$ cat src/rtl/calc_exec_pkg.sv
// Shared definitions for the calculator execute stage: op/key codes, FSM states,
// datapath widths, display segment codes and BCD helpers.
package calc_exec_pkg;

    localparam int OPW  = 7;   // binary operand width, 0..99
    localparam int RESW = 14;  // binary result width, up to 9801
    localparam int NDIG = 4;   // BCD result digits

    localparam logic [3:0] OP_ADD = 4'ha;
    localparam logic [3:0] OP_SUB = 4'hb;
    localparam logic [3:0] OP_MUL = 4'hc;
    localparam logic [3:0] OP_DIV = 4'hd;
    localparam logic [3:0] KEY_EQ = 4'he;

    localparam logic [6:0] SEG_BLANK = 7'h00;
    localparam logic [6:0] SEG_ERR   = 7'h79;

    typedef enum logic [2:0] {
        ST_IDLE = 3'd0,
        ST_LOAD = 3'd1,
        ST_CALC = 3'd2,
        ST_BCD  = 3'd3,
        ST_DONE = 3'd4
    } state_t;

    function automatic logic [OPW-1:0] bcd2bin(input logic [3:0] tens, input logic [3:0] ones);
        return OPW'(tens) * OPW'(10) + OPW'(ones);
    endfunction

    function automatic logic digit_bad(input logic [3:0] d);
        return d > 4'd9;
    endfunction

endpackage

$ cat src/rtl/calc_exec_if.sv
// Request/result bundle between the entry FSM (master) and calc_exec (slave).
// rem_bcd exists only when CALC_REM_EN is defined.
interface calc_exec_if;
    import calc_exec_pkg::*;

    logic              start;
    logic [3:0]        a_tens;
    logic [3:0]        a_ones;
    logic [3:0]        b_tens;
    logic [3:0]        b_ones;
    logic [3:0]        op;
    logic              busy;
    logic              done;
    logic [4*NDIG-1:0] res_bcd;
    logic              res_neg;
    logic              res_err;
`ifdef CALC_REM_EN
    logic [7:0]        rem_bcd;
`endif

    modport master (
        output start, a_tens, a_ones, b_tens, b_ones, op,
`ifdef CALC_REM_EN
        input  rem_bcd,
`endif
        input  busy, done, res_bcd, res_neg, res_err
    );

    modport slave (
        input  start, a_tens, a_ones, b_tens, b_ones, op,
`ifdef CALC_REM_EN
        output rem_bcd,
`endif
        output busy, done, res_bcd, res_neg, res_err
    );

endinterface

$ cat src/rtl/calc_bin2bcd.sv
// Iterative double-dabble binary to BCD converter, one add-3/shift per clock.
// Latency: WIDTH clocks; the edge that takes start performs the first shift, done pulses after the last.
// Backpressure: start is ignored while a conversion runs; bcd holds until the next start.
module calc_bin2bcd #(
    parameter int WIDTH  = 14,
    parameter int DIGITS = 4
) (
    input  logic                clk,
    input  logic                rst_n,
    input  logic                start,
    input  logic [WIDTH-1:0]    bin,
    output logic                done,
    output logic [4*DIGITS-1:0] bcd
);
    localparam int CW = $clog2(WIDTH + 1);
    localparam int BW = 4 * DIGITS;

    logic [WIDTH-1:0] sh_q, src_sh, nxt_sh;
    logic [BW-1:0]    bcd_q, src_bcd, adj, nxt_bcd;
    logic [CW-1:0]    cnt_q;
    logic             run_q, done_q, take;

    assign take = start && !run_q;

    // A new request is shifted straight from bin so no load cycle is spent.
    always_comb begin
        src_sh  = take ? bin : sh_q;
        src_bcd = take ? '0 : bcd_q;
        adj     = src_bcd;
        for (int d = 0; d < DIGITS; d++) begin
            if (adj[4*d +: 4] >= 4'd5) adj[4*d +: 4] = adj[4*d +: 4] + 4'd3;
        end
        nxt_bcd = (adj << 1) | BW'(src_sh[WIDTH-1]);
        nxt_sh  = src_sh << 1;
    end

    always_ff @(posedge clk or negedge rst_n) begin
        if (!rst_n) begin
            sh_q   <= '0;
            bcd_q  <= '0;
            cnt_q  <= '0;
            run_q  <= 1'b0;
            done_q <= 1'b0;
        end else begin
            done_q <= 1'b0;
            if (take) begin
                sh_q  <= nxt_sh;
                bcd_q <= nxt_bcd;
                cnt_q <= CW'(WIDTH - 1);
                run_q <= 1'b1;
            end else if (run_q) begin
                sh_q  <= nxt_sh;
                bcd_q <= nxt_bcd;
                cnt_q <= cnt_q - CW'(1);
                if (cnt_q == CW'(1)) begin
                    run_q  <= 1'b0;
                    done_q <= 1'b1;
                end
            end
        end
    end

    assign done = done_q;
    assign bcd  = bcd_q;

endmodule

$ cat src/rtl/calc_exec.sv
// Calculator execute stage: BCD operands -> + - * / -> 4 BCD digits with sign/error (CALC_REM_EN adds rem_bcd).
// Latency: done after edge 17 for + - *, edge 23 for /, edge 3 on error (edge 1 samples start).
// Backpressure: start is only taken while busy=0 and never queued; results hold until the next done.
module calc_exec
    import calc_exec_pkg::*;
(
    input  logic       clk,
    input  logic       rst_n,
    calc_exec_if.slave bus
);
    localparam int REMW = OPW + 1;

    state_t state_q, state_nxt;

    logic [3:0]        a_tens_q, a_ones_q, b_tens_q, b_ones_q, op_q;
    logic [OPW-1:0]    a_val, b_val, a_q, b_q, quo_q, quo_nxt;
    logic [REMW-1:0]   rem_q, rem_sh, rem_nxt;
    logic [2:0]        div_cnt_q;
    logic              fits, last_div, in_err, err_q, neg_q;
    logic [RESW-1:0]   res_bin;
    logic              conv_start, conv_done;
    logic [4*NDIG-1:0] conv_bcd, res_bcd_q;
    logic              res_neg_q, res_err_q, busy, done;

    assign a_val  = bcd2bin(a_tens_q, a_ones_q);
    assign b_val  = bcd2bin(b_tens_q, b_ones_q);
    assign in_err = digit_bad(a_tens_q) || digit_bad(a_ones_q) ||
                    digit_bad(b_tens_q) || digit_bad(b_ones_q) ||
                    (op_q < OP_ADD) || (op_q > OP_DIV) ||
                    ((op_q == OP_DIV) && (b_tens_q == 4'd0) && (b_ones_q == 4'd0));

    // Restoring divider: one quotient bit per CALC cycle, MSB first.
    assign rem_sh   = (rem_q << 1) | REMW'(quo_q[OPW-1]);
    assign fits     = rem_sh >= {1'b0, b_q};
    assign rem_nxt  = fits ? rem_sh - {1'b0, b_q} : rem_sh;
    assign quo_nxt  = (quo_q << 1) | OPW'(fits);
    assign last_div = div_cnt_q == 3'(OPW - 1);

    always_comb begin
        res_bin = '0;
        case (op_q)
            OP_ADD:  res_bin = RESW'(a_q) + RESW'(b_q);
            OP_SUB:  res_bin = neg_q ? RESW'(b_q) - RESW'(a_q) : RESW'(a_q) - RESW'(b_q);
            OP_MUL:  res_bin = RESW'(a_q) * RESW'(b_q);
            OP_DIV:  res_bin = RESW'(quo_nxt);
            default: res_bin = '0;
        endcase
    end

    always_ff @(posedge clk or negedge rst_n) begin
        if (!rst_n) state_q <= ST_IDLE;
        else        state_q <= state_nxt;
    end

    always_comb begin
        state_nxt = state_q;
        case (state_q)
            ST_IDLE: if (bus.start) state_nxt = ST_LOAD;
            ST_LOAD: state_nxt = ST_CALC;
            ST_CALC: begin
                if (err_q)           state_nxt = ST_DONE;
                else if (conv_start) state_nxt = ST_BCD;
            end
            ST_BCD:  if (conv_done) state_nxt = ST_DONE;
            ST_DONE: state_nxt = ST_IDLE;
            default: state_nxt = ST_IDLE;
        endcase
    end

    always_comb begin
        busy       = state_q != ST_IDLE;
        done       = state_q == ST_DONE;
        conv_start = (state_q == ST_CALC) && !err_q && ((op_q != OP_DIV) || last_div);
    end

    always_ff @(posedge clk or negedge rst_n) begin
        if (!rst_n) begin
            a_tens_q  <= '0;
            a_ones_q  <= '0;
            b_tens_q  <= '0;
            b_ones_q  <= '0;
            op_q      <= '0;
            a_q       <= '0;
            b_q       <= '0;
            quo_q     <= '0;
            rem_q     <= '0;
            div_cnt_q <= '0;
            err_q     <= 1'b0;
            neg_q     <= 1'b0;
            res_bcd_q <= '0;
            res_neg_q <= 1'b0;
            res_err_q <= 1'b0;
        end else begin
            case (state_q)
                ST_IDLE: begin
                    if (bus.start) begin
                        a_tens_q <= bus.a_tens;
                        a_ones_q <= bus.a_ones;
                        b_tens_q <= bus.b_tens;
                        b_ones_q <= bus.b_ones;
                        op_q     <= bus.op;
                    end
                end
                ST_LOAD: begin
                    a_q       <= a_val;
                    b_q       <= b_val;
                    quo_q     <= a_val;
                    rem_q     <= '0;
                    div_cnt_q <= '0;
                    err_q     <= in_err;
                    neg_q     <= (op_q == OP_SUB) && (a_val < b_val);
                end
                ST_CALC: begin
                    if (op_q == OP_DIV) begin
                        quo_q     <= quo_nxt;
                        rem_q     <= rem_nxt;
                        div_cnt_q <= div_cnt_q + 3'd1;
                    end
                end
                default: ;
            endcase
            // Visible results change only on the edge that enters DONE.
            if (state_nxt == ST_DONE) begin
                res_bcd_q <= err_q ? '0 : conv_bcd;
                res_neg_q <= neg_q && !err_q;
                res_err_q <= err_q;
            end
        end
    end

    calc_bin2bcd #(
        .WIDTH  (RESW),
        .DIGITS (NDIG)
    ) u_res_conv (
        .clk   (clk),
        .rst_n (rst_n),
        .start (conv_start),
        .bin   (res_bin),
        .done  (conv_done),
        .bcd   (conv_bcd)
    );

`ifdef CALC_REM_EN
    logic [7:0] rem_conv_bcd, rem_bcd_q;
    logic       rem_done, rem_vld_q;

    calc_bin2bcd #(
        .WIDTH  (OPW),
        .DIGITS (2)
    ) u_rem_conv (
        .clk   (clk),
        .rst_n (rst_n),
        .start (conv_start),
        .bin   (rem_nxt[OPW-1:0]),
        .done  (rem_done),
        .bcd   (rem_conv_bcd)
    );

    // The shorter remainder conversion finishes first; remember that it did.
    always_ff @(posedge clk or negedge rst_n) begin
        if (!rst_n) begin
            rem_vld_q <= 1'b0;
            rem_bcd_q <= '0;
        end else begin
            if (conv_start)    rem_vld_q <= 1'b0;
            else if (rem_done) rem_vld_q <= 1'b1;
            if (state_nxt == ST_DONE)
                rem_bcd_q <= ((op_q == OP_DIV) && !err_q && rem_vld_q) ? rem_conv_bcd : '0;
        end
    end

    assign bus.rem_bcd = rem_bcd_q;
`endif

    assign bus.busy    = busy;
    assign bus.done    = done;
    assign bus.res_bcd = res_bcd_q;
    assign bus.res_neg = res_neg_q;
    assign bus.res_err = res_err_q;

endmodule
$ cat src/flat_wrapper.sv
// flat-port wrapper written by rule: the top's interface ports become plain ports
module calc_exec_flat import calc_exec_pkg::*;
  (clk, rst_n, bus_start, bus_a_tens, bus_a_ones, bus_b_tens, bus_b_ones, bus_op, bus_busy, bus_done, bus_res_bcd, bus_res_neg, bus_res_err);
  calc_exec_if bus_i ();
  input  logic clk;
  input  logic rst_n;
  input wire logic [$bits(bus_i.start)-1:0] bus_start;
  input wire logic [$bits(bus_i.a_tens)-1:0] bus_a_tens;
  input wire logic [$bits(bus_i.a_ones)-1:0] bus_a_ones;
  input wire logic [$bits(bus_i.b_tens)-1:0] bus_b_tens;
  input wire logic [$bits(bus_i.b_ones)-1:0] bus_b_ones;
  input wire logic [$bits(bus_i.op)-1:0] bus_op;
  output wire logic [$bits(bus_i.busy)-1:0] bus_busy;
  output wire logic [$bits(bus_i.done)-1:0] bus_done;
  output wire logic [$bits(bus_i.res_bcd)-1:0] bus_res_bcd;
  output wire logic [$bits(bus_i.res_neg)-1:0] bus_res_neg;
  output wire logic [$bits(bus_i.res_err)-1:0] bus_res_err;
  assign bus_i.start = bus_start;
  assign bus_i.a_tens = bus_a_tens;
  assign bus_i.a_ones = bus_a_ones;
  assign bus_i.b_tens = bus_b_tens;
  assign bus_i.b_ones = bus_b_ones;
  assign bus_i.op = bus_op;
  assign bus_busy = bus_i.busy;
  assign bus_done = bus_i.done;
  assign bus_res_bcd = bus_i.res_bcd;
  assign bus_res_neg = bus_i.res_neg;
  assign bus_res_err = bus_i.res_err;
  calc_exec u_core (.clk(clk), .rst_n(rst_n), .bus(bus_i));
endmodule
$ cat config.mk
export PLATFORM = ihp-sg13g2
export DESIGN_NAME = calc_exec_flat
export DESIGN_NICKNAME = d
export VERILOG_FILES = /design/src/rtl/calc_exec_pkg.sv /design/src/rtl/calc_exec_if.sv /design/src/rtl/calc_bin2bcd.sv /design/src/rtl/calc_exec.sv /design/src/flat_wrapper.sv
export SDC_FILE = /design/constraint.sdc
export NUM_CORES = 1
export LEC_CHECK = 0
export BUFFER_PORTS_ARGS = -buffer_cell sg13g2_buf_2
export CAP_MARGIN = 15
export CELL_PAD_IN_SITES_DETAIL_PLACEMENT = 1
export CELL_PAD_IN_SITES_GLOBAL_PLACEMENT = 2
export CORE_ASPECT_RATIO = 0.7
export CORE_MARGIN = 18
export CORE_UTILIZATION = 40
export DETAILED_ROUTE_END_ITERATION = 16
export PLACE_DENSITY = 0.86
export SYNTH_ARGS = -nofsm -noshare
export SYNTH_HDL_FRONTEND = slang
export SYNTH_SLANG_ARGS = --single-unit
export TNS_END_PERCENT = 100
$ cat constraint.sdc
create_clock -name clk -period 2.9 [get_ports clk]
set_clock_uncertainty 0.15 [all_clocks]
set_input_delay 0.435 -clock clk [delete_from_list [all_inputs] [get_ports clk]]
set_output_delay 0.435 -clock clk [all_outputs]
set_load 0.1 [all_outputs]
======== Yosys cells after proc, flatten, opt, wreduce, memory -nomap -nowiden ========
Index checks and enable logic that the tools add are counted.
storage, ports and cells
  register bits after elaboration ......... 110
  input bits .............................. 23
  output and inout bits ................... 20
  logic and storage cells ................. 121
operators by class
  add/subtract/negate cells ............... 12
  multiply operators ...................... 3
  magnitude comparators ................... 12
  equality and inequality tests ........... 13
  multiplexer cells ....................... 33
  bitwise operators ....................... 3
  reduce and logical (&&, ||, !) cells .... 24
operator list
  cell                                                  number
  two-way mux 16 bit                                    4
  two-way mux 14 bit                                    4
  one-hot mux 14 bit (4 select lines)                   1
  one-hot mux 7 bit (2 select lines)                    2
  two-way mux 7 bit                                     3
  greater-than comparator 4 bit, second input constant  5
  two-way mux 4 bit                                     5
  two-way mux 3 bit                                     6
  equality test 4 bit, second input constant            4
  >= comparator 4 x 3 -> 1 bit, second input constant   4
  OR 16 x 1 -> 16 bit                                   1
  subtractor 7 x 7 -> 8 bit                             2
  adder 7 x 4 -> 7 bit                                  2
  multiplier 7 x 7 -> 14 bit                            1
  adder 4 x 2 -> 4 bit, second input constant           3
  multiplier 4 x 3 -> 6 bit, second input constant      2
  one-hot mux 3 bit (4 select lines)                    1
  equality test 3 bit, second input constant            3
  adder 7 x 7 -> 8 bit                                  1
  >= comparator 8 x 7 -> 1 bit                          1
  zero test 4 bit                                       2
  OR 8 x 1 -> 8 bit                                     1
  logical AND 1 bit                                     7
  logical OR 1 bit                                      7
  19 further kinds                                      28

======== Logic depth before layout (Yosys ltp) ========
Gate-level depths: netlist of run 1.
  word-level depth ........................ 10
  depth in mapped cells ................... 16
  gate-level depth less buffers ........... 12

======== Hierarchy ========
A second synthesis of run 1 with hierarchy kept.
second synthesis, totals
  cells, all modules ...................... 1203
  area total of the unflattened synthesis .. 16348.2 sq um
modules (own cells, without submodules)
  module        instances  cells each  area each (sq um)  sequential area each (sq um)
  calc_exec     1          1007        13029.7            3625.2
  calc_bin2bcd  1          196         3318.5             1714.6

======== Least setup slack after synthesis of run 1 ========
No wires, ideal clock.
  kind .................................... register to register
  start ................................... register u_core.a_q[3]
  end ..................................... register u_core.u_res_conv.sh_q[13]
  setup time .............................. 128 ps
  arrival ................................. 1950 ps
  data required time ...................... 2622 ps
  slack ................................... 672 ps
  cell stages (with the launch flop) ...... 15
  path buffers ............................ 2
  period minus slack after synthesis ...... 2228 ps
  cell sequence ........................... dfrbpq_1 buf_8 nand2_2 xor2_1 xnor2_1 xnor2_1 xor2_1 mux2_1 a221oi_1 buf_1 a221oi_1 o21ai_1 nor4_2 or3_1 o21ai_1
between the ends
  longest elaborated chain between the ends .. 6
  elaborated cells on any way between the ends .. 8
  classes of those cells .................. add/sub (2); mul (1); mux (5)
RTL lines
  item                                                                                RTL line            RTL
  start, declared                                                                     calc_exec.sv:16     logic [OPW-1:0] a_val, b_val, a_q, b_q, quo_q, quo_nxt;
  start signal, assigned                                                              calc_exec.sv:105    a_q <= a_val;
  parallel branches: the longest is 2 deep, another holds multiplier 7 x 7 -> 14 bit  n/a
  one-hot mux 14 bit (4 select lines) *                                               calc_exec.sv:41     case (op_q)
  two-way mux 14 bit *                                                                calc_bin2bcd.sv:27  src_sh = take ? bin : sh_q;
  two-way mux 14 bit                                                                  calc_bin2bcd.sv:51  end else if (run_q) begin
  two-way mux 14 bit *                                                                calc_bin2bcd.sv:46  if (take) begin
  end signal, assigned                                                                calc_bin2bcd.sv:47  sh_q <= nxt_sh;
  end signal, assigned                                                                calc_bin2bcd.sv:52  sh_q <= nxt_sh;
  end, declared                                                                       calc_bin2bcd.sv:18  logic [WIDTH-1:0] sh_q, src_sh, nxt_sh;
Mark *: on every way between the ends. The select of a mux whose other input is x is not followed.
A chain may end at the register's enable or synchronous reset.

======== Worst setup path in the final report of run 1 ========
  start ................................... register u_core.a_q[2]
  end ..................................... register u_core.u_res_conv.sh_q[11]
The elaborated chain is that of the path after synthesis.

==> out/qor.txt, run 1 <==
Time the final worst path needs with I/O delays and setup: 2.70 ns
Largest cells by area after synthesis: dfrbpq_1 33%, o21ai_1 8.6%, xnor2_1 7.2%, nand2_1 6.1%, nor2_1 4.0%
FF-to-FF Start: u_core.a_q[2]$_DFFE_PN0P_
Cell variety after synth: 36
Arrival time at the worst endpoint: 2.73 ns
Fin cells: 1277
Iteration-0 DRC count of the detailed router: 421
Wire length reported by the detailed router: 37.5 mm
Die outline width: 276 um
Final #Nets: 1299
Aggregate global-route resource usage: 8.78%
Total via count after detailed routing: 8429
Netlist area before placement: 16200 um2
Sequential element share of the synthesized area: 33.0%
Outcome: complete, but fails checks
CP Launch Type: register
Capturing element type of the critical path: register
Worst Hold Class: reg2reg
Initial Util: 40.5%
Worst setup path start: u_core.a_q[2]$_DFFE_PN0P_
H-tree levels: 4
Crit path buffers/inverters: 1
Commonest non-fill, non-tap cells in the layout: 153 x o21ai_1, 135 x nand2_1, 116 x buf_1
Utilization after layout: 43.2%
Gate count of the mapped netlist: 1200
Half-perimeter wire length after detailed placement: 29.9 mm
Antenna cells: 0
Worst-margin pin slew: 0.562 ns
Capturing point of the worst reg2reg path: u_core.u_res_conv.sh_q[11]$_DFFE_PN0P_
Most used DFF post-synth: dfrbpq_1
Cell internal pwr: 5.96 mW
Clock tree root driver cell: buf_8
Slowest cell on the critical path: xor2_1
Synth warnings: 1
Avg Inst Size Synth: 13.5 um2
Count of endpoints failing hold in the final timing report: 0
Leading area contributor after synthesis: dfrbpq_1
Max-slew headroom at the worst pin: 77.6%
Buffers on Ports: 42
Detailed-routed wire length on Metal4: 853 um
Flop and latch count out of synthesis: 109
Chip height: 204 um
Deepest clock path buffer count: 2
Maximum achievable frequency: 0.371 GHz
Max-cap viol count: 0
Number of antenna violations at the first check in global routing: 0
Average routed wire per standard cell: 29.3 um
Number of sinks handled by clock tree synthesis: 109
Metal2 WL: 17.8 mm
Required time of the critical path: 2.93 ns
Crit-path max FO: 8
Category of cells accounting for the largest share of critical-path delay: XOR/XNOR gates
Core area: 39900 um2
Tapcells: 0
Final max-slew violation count: 0
Commonest non-fill, non-tap cell in the layout: o21ai_1
Per-cell via count in the routed design: 6.60
Switching power share of the total: 44.1%
Clock tree from TritonCTS: done
Violated checks: max-fanout violations
GPL Wtd Cong: 0.493
Worst Reg-to-Reg Cells: 13
Share of layout cells above drive strength 1: 7.13%
Clock network fraction of total power: 12.0%
Detailed-routed wire length on Metal3: 18.8 mm
Post-CTS Hold Fix Bufs: 0
Crit share post-route: 93.0%
Clock insertion delay at the later pin of the skew report: 0.30 ns
Power density of the placed cells: 618 nW/um2
Standard-cell rows: 44
Number of search-and-repair iterations in the first detailed-routing pass: 5
Max rail drop VDD: 10.6 mV
Share of Yosys cell area claimed by the top area cell type: 33.0%
Max-fanout violation count: 1
GRT Residual Overflow: 0
Number of setup violations in the final report: 0
Worst setup path endpoint: u_core.u_res_conv.sh_q[11]$_DFFE_PN0P_
Leakage component of the power: 1370 nW
Number of clock buffers inserted by TritonCTS: 17
CP max stage delay: 0.31 ns
CP Depth: 13
Worst setup path class: reg2reg
Synth Net Count: 1223
Seq pwr share: 30.5%
Via count of the first global-routing pass: 9101
Clk pin slew, worst setup/hold paths: 0.03 ns
Overall die area: 56500 um2
I/O Pins: 43
Library cell appearing most often on the critical path: xor2_1
Combinational power share: 57.6%
Area growth from synthesis to layout: 6.51%
Routed Antenna Nets: 0
Largest net degree at the start of global routing: 17
Wire length of the first global-routing pass: 60.0 mm
Setup repair after global routing missed its margin: yes
Switching component of the power: 4.70 mW
Register-to-Register Setup Slack: 0.20 ns
Placed cell count: 1242
Sequence of cells on the critical path: buf_2 > nand2_1 > nand3_1 > a221oi_1 > xor2_1 > xor2_1 > xor2_1 > nor3_1 > or4_1 > a21o_1 > and4_1 > nor4_2 > o21ai_1
Final worst hold slack: 0.138 ns
DRC errors left: 0
==> sequential cells by signal (all words and copies together), names as in the netlist, 4 cells and up <==
register                 cells
u_core.b_ones_q              4
u_core.a_q                   7
u_core.u_res_conv.bcd       16
u_core.b_tens_q              4
u_core.bus.res_bcd          16
u_core.b_q                   7
u_core.u_res_conv.sh_q      13
u_core.a_ones_q              4
u_core.a_tens_q              4
u_core.rem_q                 7
u_core.op_q                  4
u_core.quo_q                 7
u_core.u_res_conv.cnt_q      4
==> cell families (layout without fill, tap and decap cells) <==
group / after synthesis / count (layout) / synth area share, %
DFF: 109 / 109 / 33.0
AOI/OAI and AO/OA: 332 / 332 / 20.9
buffers and inverters: 170 / 247 / 8.50
muxes: 34 / 34 / 3.81
and+or+nand+nor: 437 / 437 / 23.2
xor gates and xnor gates: 118 / 118 / 10.6
==> timing repair <==
| item | CTS | global route |
|---|---|---|
| endpoints found under the hold margin | 0 | 0 |
| resized for setup | 0 | 5 |
| setup buffers | 0 | 15 |
| endpoints found under the setup margin | 0 | 12 |
==> worst min path at each step <==
stage,slack (ns),cells after the start,startpoint,to
global route,0.14,2,bus_b_ones[1],u_core.b_ones_q[1]$_DFFE_PN0P_
floorplan,0.12,2,u_core.rem_q[2]$_DFFE_PN0P_,u_core.rem_q[2]$_DFFE_PN0P_
CTS,0.14,2,u_core.u_res_conv.sh_q[10]$_DFFE_PN0P_,u_core.u_res_conv.sh_q[11]$_DFFE_PN0P_
detailed placement,0.13,2,u_core.u_res_conv.sh_q[10]$_DFFE_PN0P_,u_core.u_res_conv.sh_q[11]$_DFFE_PN0P_
global placement,0.13,2,u_core.u_res_conv.sh_q[4]$_DFFE_PN0P_,u_core.u_res_conv.sh_q[5]$_DFFE_PN0P_
finish,0.14,2,u_core.u_res_conv.sh_q[10]$_DFFE_PN0P_,u_core.u_res_conv.sh_q[11]$_DFFE_PN0P_
==> cells in the mapped netlist, types with 24 or more instances <==
cell type,n
a21o_1,30
a21oi_1,66
a221oi_1,28
a22oi_1,53
buf_1,86
dfrbpq_1,109
inv_1,56
mux2_1,34
nand2_1,135
nand2b_1,24
nand3_1,38
nor2_1,89
nor3_1,36
o21ai_1,153
xnor2_1,80
xor2_1,38
==> metal layers <==
layer	global-route usage, %	share of wire (%)
Metal2	19.5	48
Metal3	15.8	50
Metal4	0.0613	2.3
Metal5	0	0.048
==> worst min-delay path: stages, from the launching register on <==
cell	delay (ns)
dfrbpq_1	0.17
nand2_1	0.04
o21ai_1	0.04
==> power by group through the flow <==
stage	registers (mW)	logic, mW	clock network [mW]
after floorplan	2.95	4.84	0
after global placement	3.25	5.73	0
after detailed placement	3.26	5.87	0
after CTS	3.25	5.92	1.29
after global routing	3.32	6.80	1.34
final	3.25	6.13	1.28
==> per-stage QoR <==
| stage | cell area, um2 | power, mW | setup WS, ns | setup TNS, ns |
|---|---|---|---|---|
| 2_1_floorplan | 16200 | 7.79 | 0.672 | 0 |
| 3_3_place_gp | 16300 | 8.98 | 0.135 | 0 |
| 3_5_place_dp | 16300 | 9.13 | 0.121 | 0 |
| 4_1_cts | 17100 | 10.5 | 0.110 | 0 |
| 5_1_grt | 17200 | 11.5 | -0.0454 | -0.131 |
| 6_report | 17200 | 10.7 | 0.202 | 0 |
==> area by class of cell <==
| type | instances | area [um2] |
|---|---|---|
| inverters | 59 | 327 |
| fillers | 2909 | 22700 |
| clock buffers | 17 | 749 |
| repair buffers | 168 | 1320 |
| flip-flops and latches | 109 | 5340 |
| clock inverters | 3 | 16.3 |
| multi-input cells | 921 | 9480 |
(Power assumes the default switching activity.)
==> run 2, diff against run 1 <==
RECOVER_POWER = 25   (was unset)
==> run 2 against run 1 <==
  * The run still ends with max-fanout violations unresolved
  * Sequential power hardly changed
  * Clock power hardly changed
  * Sequential cell count stayed put
  * Via count stayed put
  * Critical path depth stayed put
  * Count of clock-buffer cells in the layout stayed put
  * Register-to-register slack hardly changed
  * Die area stayed put
  * Maximum frequency hardly changed
  * Combinational power hardly changed
  * Non-clock buffer count stayed put
  * Critical path type unchanged
  * Critical endpoint unchanged
  * Largest cell class unchanged
==> out/qor.txt, run 2 (synthesized netlist as in run 1, its figures left out) <==
Number of sinks handled by clock tree synthesis: 109 (unchanged)
Worst setup path start: u_core.a_q[2]$_DFFE_PN0P_ (unchanged)
Clk pin slew, worst setup/hold paths: 0.03 ns (about the same)
Combinational power share: 57.6% (about the same)
DRC errors left: 0 (unchanged)
Switching power share of the total: 44.1% (about the same)
Initial Util: 40.5% (unchanged)
Tapcells: 0 (unchanged)
Setup repair after global routing missed its margin: yes (unchanged)
Per-cell via count in the routed design: 6.60 (unchanged)
Worst slack at placement: 0.121 ns (unchanged)
Placed Area: 16300 um2 (unchanged)
Antenna cells: 0 (unchanged)
Max-slew headroom at the worst pin: 77.6% (unchanged)
Core area: 39900 um2 (unchanged)
Buffers on Ports: 42 (unchanged)
CP Launch Type: register (unchanged)
Iteration-0 DRC count of the detailed router: 423 (was 421)
Average routed wire per standard cell: 29.3 um (about the same)
Fin worst setup slack: 0.203 ns (was 0.202 ns)
Worst Hold Class: reg2reg (unchanged)
Crit-path max FO: 8 (unchanged)
Commonest non-fill, non-tap cell in the layout: o21ai_1 (unchanged)
Capturing element type of the critical path: register (unchanged)
Commonest non-fill, non-tap cells in the layout: 153 x o21ai_1, 135 x nand2_1, 118 x buf_1 (was 153 x o21ai_1, 135 x nand2_1, 116 x buf_1)
Crit share post-route: 93.0% (about the same)
Time the final worst path needs with I/O delays and setup: 2.70 ns (about the same)
Clock tree root driver cell: buf_8 (unchanged)
Worst setup path class: reg2reg (unchanged)
Hold EP: u_core.u_res_conv.sh_q[11]$_DFFE_PN0P_ (unchanged)
Final worst hold slack: 0.138 ns (about the same)
Clock tree from TritonCTS: done (unchanged)
Power density of the placed cells: 618 nW/um2 (about the same)
Violated checks: max-fanout violations (unchanged)
Maximum achievable frequency: 0.371 GHz (about the same)
Final max-slew violation count: 0 (unchanged)
Utilization after layout: 43.2% (about the same)
Worst hold start: u_core.u_res_conv.sh_q[10]$_DFFE_PN0P_ (unchanged)
Largest net degree at the start of global routing: 17 (unchanged)
Wire length of the first global-routing pass: 60.0 mm (unchanged)
Deepest clock path buffer count: 2 (unchanged)
Number of antenna violations at the first check in global routing: 0 (unchanged)
Routed Antenna Nets: 0 (unchanged)
Worst Reg-to-Reg Cells: 13 (unchanged)
Max rail drop VDD: 10.6 mV (about the same)
Required time of the critical path: 2.93 ns (about the same)
Max-cap viol count: 0 (unchanged)
Chip height: 204 um (unchanged)
Half-perimeter wire length after detailed placement: 29.9 mm (unchanged)
Area growth from synthesis to layout: 6.49% (was 6.51%)
Worst-margin pin slew: 0.562 ns (about the same)
Sequence of cells on the critical path: buf_2 > nand2_1 > nand3_1 > a221oi_1 > xor2_1 > xor2_1 > xor2_1 > nor3_1 > or4_1 > a21o_1 > and4_1 > nor4_2 > o21ai_1 (unchanged)
Post-CTS Hold Fix Bufs: 0 (unchanged)
Die outline width: 276 um (unchanged)
Number of clock buffers inserted by TritonCTS: 17 (unchanged)
Number of search-and-repair iterations in the first detailed-routing pass: 5 (unchanged)
CP Depth: 13 (unchanged)
Slowest cell on the critical path: xor2_1 (unchanged)
Register-to-Register Setup Slack: 0.20 ns (about the same)
FF-to-FF Start: u_core.a_q[2]$_DFFE_PN0P_ (unchanged)
Crit path buffers/inverters: 1 (unchanged)
Capturing point of the worst reg2reg path: u_core.u_res_conv.sh_q[11]$_DFFE_PN0P_ (unchanged)
GRT Residual Overflow: 0 (unchanged)
Cell internal pwr: 5.95 mW (was 5.96 mW)
CP max stage delay: 0.31 ns (about the same)
Count of endpoints failing hold in the final timing report: 0 (unchanged)
H-tree levels: 4 (unchanged)
Aggregate global-route resource usage: 8.78% (unchanged)
Switching component of the power: 4.70 mW (about the same)
Library cell appearing most often on the critical path: xor2_1 (unchanged)
Final #Nets: 1299 (unchanged)
Total via count after detailed routing: 8429 (unchanged)
Leakage component of the power: 1370 nW (about the same)
Final cell area excluding filler cells: 17200 um2 (about the same)
Cell count of the worst hold path: 2 (unchanged)
Wire length reported by the detailed router: 37.5 mm (about the same)
Via count of the first global-routing pass: 9101 (unchanged)
Clock insertion delay at the later pin of the skew report: 0.30 ns (about the same)
Max-fanout violation count: 1 (unchanged)
Overall die area: 56500 um2 (unchanged)
Number of setup violations in the final report: 0 (unchanged)
Share of layout cells above drive strength 1: 6.97% (was 7.13%)
Outcome: complete, but fails checks (unchanged)
Arrival time at the worst endpoint: 2.73 ns (about the same)
Seq pwr share: 30.5% (about the same)
GPL Wtd Cong: 0.493 (unchanged)
I/O Pins: 43 (unchanged)
Clock network fraction of total power: 12.0% (about the same)
Category of cells accounting for the largest share of critical-path delay: XOR/XNOR gates (unchanged)
Standard-cell rows: 44 (unchanged)
run 2: layout make-up:
cell class / instances / area, um2
fillers: 2911 / 22700
multi-input cells: 921 / 9480
flip-flops and latches: 109 / 5340
repair buffers: 168 / 1320
clock buffers: 17 / 749
inverters: 59 / 327
clock inverters: 3 / 16.3
run 2: per-layer routing:
layer   global-route usage [%]  wire, um  part of all wire [%]  vias up
Metal5                       0        18                 0.048        -
Metal4                  0.0613       853                   2.3        2
Metal3                    15.8     18800                    50      149
Metal2                    19.5     17800                    48     3931
Metal1                       -         -                     -     4347
run 2: timing repair:
action,4_1_cts,5_1_grt
endpoints found under the hold margin,0,0
setup buffers,0,15
resized for setup,0,5
setup endpoints to repair,0,12
run 2: how the worst max path moves through the flow:
stage                                                        end  slack (ns)
after detailed placement    u_core.u_res_conv.bcd[0]$_DFFE_PN0P_        0.12
after global routing       u_core.u_res_conv.sh_q[7]$_DFFE_PN0P_       -0.05
after global placement      u_core.u_res_conv.bcd[0]$_DFFE_PN0P_        0.13
after floorplan           u_core.u_res_conv.sh_q[13]$_DFFE_PN0P_        0.67
after CTS                   u_core.u_res_conv.bcd[0]$_DFFE_PN0P_        0.11
final                     u_core.u_res_conv.sh_q[11]$_DFFE_PN0P_        0.20
run 2: power groups by stage:
stage                     combinational [mW]  clock, mW  sequential (mW)
after floorplan                         4.84          0             2.95
after global placement                  5.73          0             3.25
after detailed placement                5.87          0             3.26
after CTS                               5.92       1.29             3.25
after global routing                    6.80       1.34             3.32
final                                   6.13       1.28             3.25
run 2: worst register-to-register path, stage delays in order, from the launching register on:
cell,delay (ns)
dfrbpq_1,0.24
buf_2,0.16
nand2_1,0.10
nand3_1,0.11
a221oi_1,0.24
xor2_1,0.24
xor2_1,0.26
xor2_1,0.31
nor3_1,0.12
or4_1,0.20
a21o_1,0.14
and4_1,0.11
nor4_2,0.14
o21ai_1,0.09
run 2: through the flow:
step                setup TNS, ns  std cells  total power, mW
floorplan                       0       1200             7.79
global placement                0       1242             8.98
detailed placement              0       1242             9.13
CTS                             0       1262             10.5
global route               -0.131       1277             11.5
finish                          0       1277             10.7
==> run 3, diff against run 2 <==
CELL_PAD_IN_SITES_DETAIL_PLACEMENT = 0   (was 1)
==> run 3 against run 2 <==
  * Non-clock buffer count down 9
  * Sequential cell count unchanged
  * Highest routed layer is now Metal4
  * Final cell count down 0.70%
  * Critical path depth up 1
  * Maximum frequency up 0.88%
  * Setup slack better by 0.024 ns
  * Wire length down 7.7%
  * Die area unchanged
  * Global-route usage down 0.64 points
  * Count of clock-buffer cells in the layout unchanged
  * Sequential power about the same
  * The flow still finishes with violations (max-fanout violations)
==> out/qor.txt, run 3 (synthesized netlist as in run 1, its figures left out) <==
Metal2 WL: 15.6 mm (was 17.8 mm)
Number of antenna violations at the first check in global routing: 0 (unchanged)
Deepest clock path buffer count: 2 (unchanged)
Time the final worst path needs with I/O delays and setup: 2.67 ns (was 2.70 ns)
Number of setup violations in the final report: 0 (unchanged)
Largest net degree at the start of global routing: 17 (unchanged)
Clk pin slew, worst setup/hold paths: 0.03 ns (about the same)
Clock insertion delay at the later pin of the skew report: 0.30 ns (about the same)
Leakage component of the power: 1490 nW (was 1370 nW)
GRT Residual Overflow: 0 (unchanged)
Standard-cell rows: 44 (unchanged)
I/O Pins: 43 (unchanged)
Chip height: 204 um (unchanged)
Worst slack at placement: 0.159 ns (was 0.121 ns)
Commonest non-fill, non-tap cells in the layout: 153 x o21ai_1, 135 x nand2_1, 110 x buf_1 (was 153 x o21ai_1, 135 x nand2_1, 118 x buf_1)
Crit path buffers/inverters: 2 (was 1)
Max-cap viol count: 0 (unchanged)
Worst-margin pin slew: 0.557 ns (was 0.562 ns)
Outcome: complete, but fails checks (unchanged)
Antenna cells: 0 (unchanged)
Die outline width: 276 um (unchanged)
Slowest cell on the critical path: dfrbpq_1 (was xor2_1)
GPL Wtd Cong: 0.493 (unchanged)
Wire length reported by the detailed router: 34.6 mm (was 37.5 mm)
Share of layout cells above drive strength 1: 6.78% (was 6.97%)
Half-perimeter wire length after detailed placement: 27.5 mm (was 29.9 mm)
DRC errors left: 0 (unchanged)
Average routed wire per standard cell: 27.3 um (was 29.3 um)
Number of sinks handled by clock tree synthesis: 109 (unchanged)
Count of endpoints failing hold in the final timing report: 0 (unchanged)
Total Power: 10.4 mW (was 10.7 mW)
Max-fanout violation count: 1 (unchanged)
Arrival time at the worst endpoint: 2.70 ns (was 2.73 ns)
Library cell appearing most often on the critical path: xnor2_1 (was xor2_1)
Final worst hold slack: 0.131 ns (was 0.138 ns)
Area growth from synthesis to layout: 5.96% (was 6.49%)
Routed Antenna Nets: 0 (unchanged)
Category of cells accounting for the largest share of critical-path delay: XOR/XNOR gates (unchanged)
Clock tree root driver cell: buf_8 (unchanged)
Total via count after detailed routing: 8304 (was 8429)
Tapcells: 0 (unchanged)
Overall die area: 56500 um2 (unchanged)
Detailed-routed wire length on Metal4: 541 um (was 853 um)
H-tree levels: 4 (unchanged)
Required time of the critical path: 2.93 ns (about the same)
Max-slew headroom at the worst pin: 77.8% (was 77.6%)
Max rail drop VDD: 15.7 mV (was 10.6 mV)
Capturing element type of the critical path: register (unchanged)
Worst Hold Class: reg2reg (unchanged)
Via count of the first global-routing pass: 8611 (was 9101)
Per-cell via count in the routed design: 6.55 (was 6.60)
Crit-path max FO: 8 (unchanged)
Number of search-and-repair iterations in the first detailed-routing pass: 4 (was 5)
CP Launch Type: register (unchanged)
Commonest non-fill, non-tap cell in the layout: o21ai_1 (unchanged)
Sequence of cells on the critical path: buf_1 > nand2_1 > xor2_1 > xnor2_1 > xnor2_1 > xnor2_1 > xnor2_1 > buf_1 > mux2_1 > a22oi_1 > a21o_1 > a21oi_1 > nor4_1 > o21ai_1 (was buf_2 > nand2_1 > nand3_1 > a221oi_1 > xor2_1 > xor2_1 > xor2_1 > nor3_1 > or4_1 > a21o_1 > and4_1 > nor4_2 > o21ai_1)
Aggregate global-route resource usage: 8.14% (was 8.78%)
Final cell area excluding filler cells: 17200 um2 (about the same)
Accumulated negative setup slack: 0 ns (unchanged)
CP max stage delay: 0.31 ns (about the same)
Buffers on Ports: 42 (unchanged)
Fin worst setup slack: 0.227 ns (was 0.203 ns)
Worst setup path class: reg2reg (unchanged)
Crit share post-route: 92.2% (was 93.0%)
Clock tree from TritonCTS: done (unchanged)
Detailed-routed wire length on Metal3: 18.5 mm (was 18.8 mm)
Initial Util: 40.5% (unchanged)
Iteration-0 DRC count of the detailed router: 438 (was 423)
Power density of the placed cells: 608 nW/um2 (was 618 nW/um2)
Violated checks: max-fanout violations (unchanged)
Core area: 39900 um2 (unchanged)
Number of clock buffers inserted by TritonCTS: 17 (unchanged)
Final max-slew violation count: 0 (unchanged)
Placed Area: 16300 um2 (unchanged)
Maximum achievable frequency: 0.374 GHz (was 0.371 GHz)
Final #Nets: 1290 (was 1299)
Wire length of the first global-routing pass: 55.2 mm (was 60.0 mm)
==> run 3: cell count changes in the layout (fill, tap and decap cells not counted) <==
cell,change
and2_2,-1
buf_2,+1
buf_4,-2
a21oi_2,-1
and2_1,+1
buf_1,-8
a21oi_1,+1
==> run 3: timing repair <==
action                                  CTS  global route
endpoints found under the setup margin    0            10
endpoints found under the hold margin     0             0
hold buffers                              0             0
setup buffers                             0             6
resized for setup                         0             3
==> run 3: metal layers <==
| layer | GRT usage, % | up-vias | share of wire, % |
|---|---|---|---|
| Metal1 | - | 4325 | - |
| Metal4 | 0.0306 | 0 | 1.6 |
| Metal5 | 0 | - | 0 |
| Metal3 | 15.7 | 128 | 53 |
| Metal2 | 16.9 | 3851 | 45 |
==> run 3: tightest hold or removal path, stage by stage (launching register included) <==
cell and delay, ns:
dfrbpq_1 0.18, nand2_1 0.04, o21ai_1 0.04
==> run 3: cell type report <==
cell class / instances / area, um2
Inverter: 59 / 327
Fill cell: 2529 / 22800
Sequential cell: 109 / 5340
Clock inverter: 3 / 16.3
Multi-Input combinational cell: 921 / 9480
Clock buffer: 17 / 749
Timing Repair Buffer: 159 / 1240
==> run 3: path summary, 6_finish.rpt <==
| path | startpoint | end | slack (ns) | depth (start not counted) |
|---|---|---|---|---|
| worst max-delay path | u_core.b_q[5]$_DFFE_PN0P_ | u_core.u_res_conv.bcd[0]$_DFFE_PN0P_ | 0.23 | 14 |
| worst min-delay path | u_core.u_res_conv.sh_q[8]$_DFFE_PN0P_ | u_core.u_res_conv.sh_q[9]$_DFFE_PN0P_ | 0.13 | 2 |
| worst max register to register | u_core.b_q[5]$_DFFE_PN0P_ | u_core.u_res_conv.bcd[0]$_DFFE_PN0P_ | 0.23 | 14 |
| worst min register to register | u_core.u_res_conv.sh_q[8]$_DFFE_PN0P_ | u_core.u_res_conv.sh_q[9]$_DFFE_PN0P_ | 0.13 | 2 |
| max in group asynchronous | rst_n | u_core.b_tens_q[0]$_DFFE_PN0P_ | 1.52 | 4 |
| min in group asynchronous | rst_n | u_core.u_res_conv.sh_q[12]$_DFFE_PN0P_ | 0.26 | 1 |
==> run 3: report_power, final <==
group / internal [mW] / total, mW / switching (mW)
combinational: 2.28 / 5.89 / 3.61
clock: 0.829 / 1.29 / 0.462
sequential: 2.77 / 3.23 / 0.462
total: 5.88 / 10.4 / 4.54
==> run 3: stage by stage <==
| step | cells | utilization (%) |
|---|---|---|
| after floorplan | 1200 | - |
| after detailed placement | 1242 | 40.9 |
| after CTS | 1262 | 42.8 |
| final | 1268 | 43.0 |
| after global routing | 1268 | 43.0 |
| after global placement | 1242 | 40.9 |
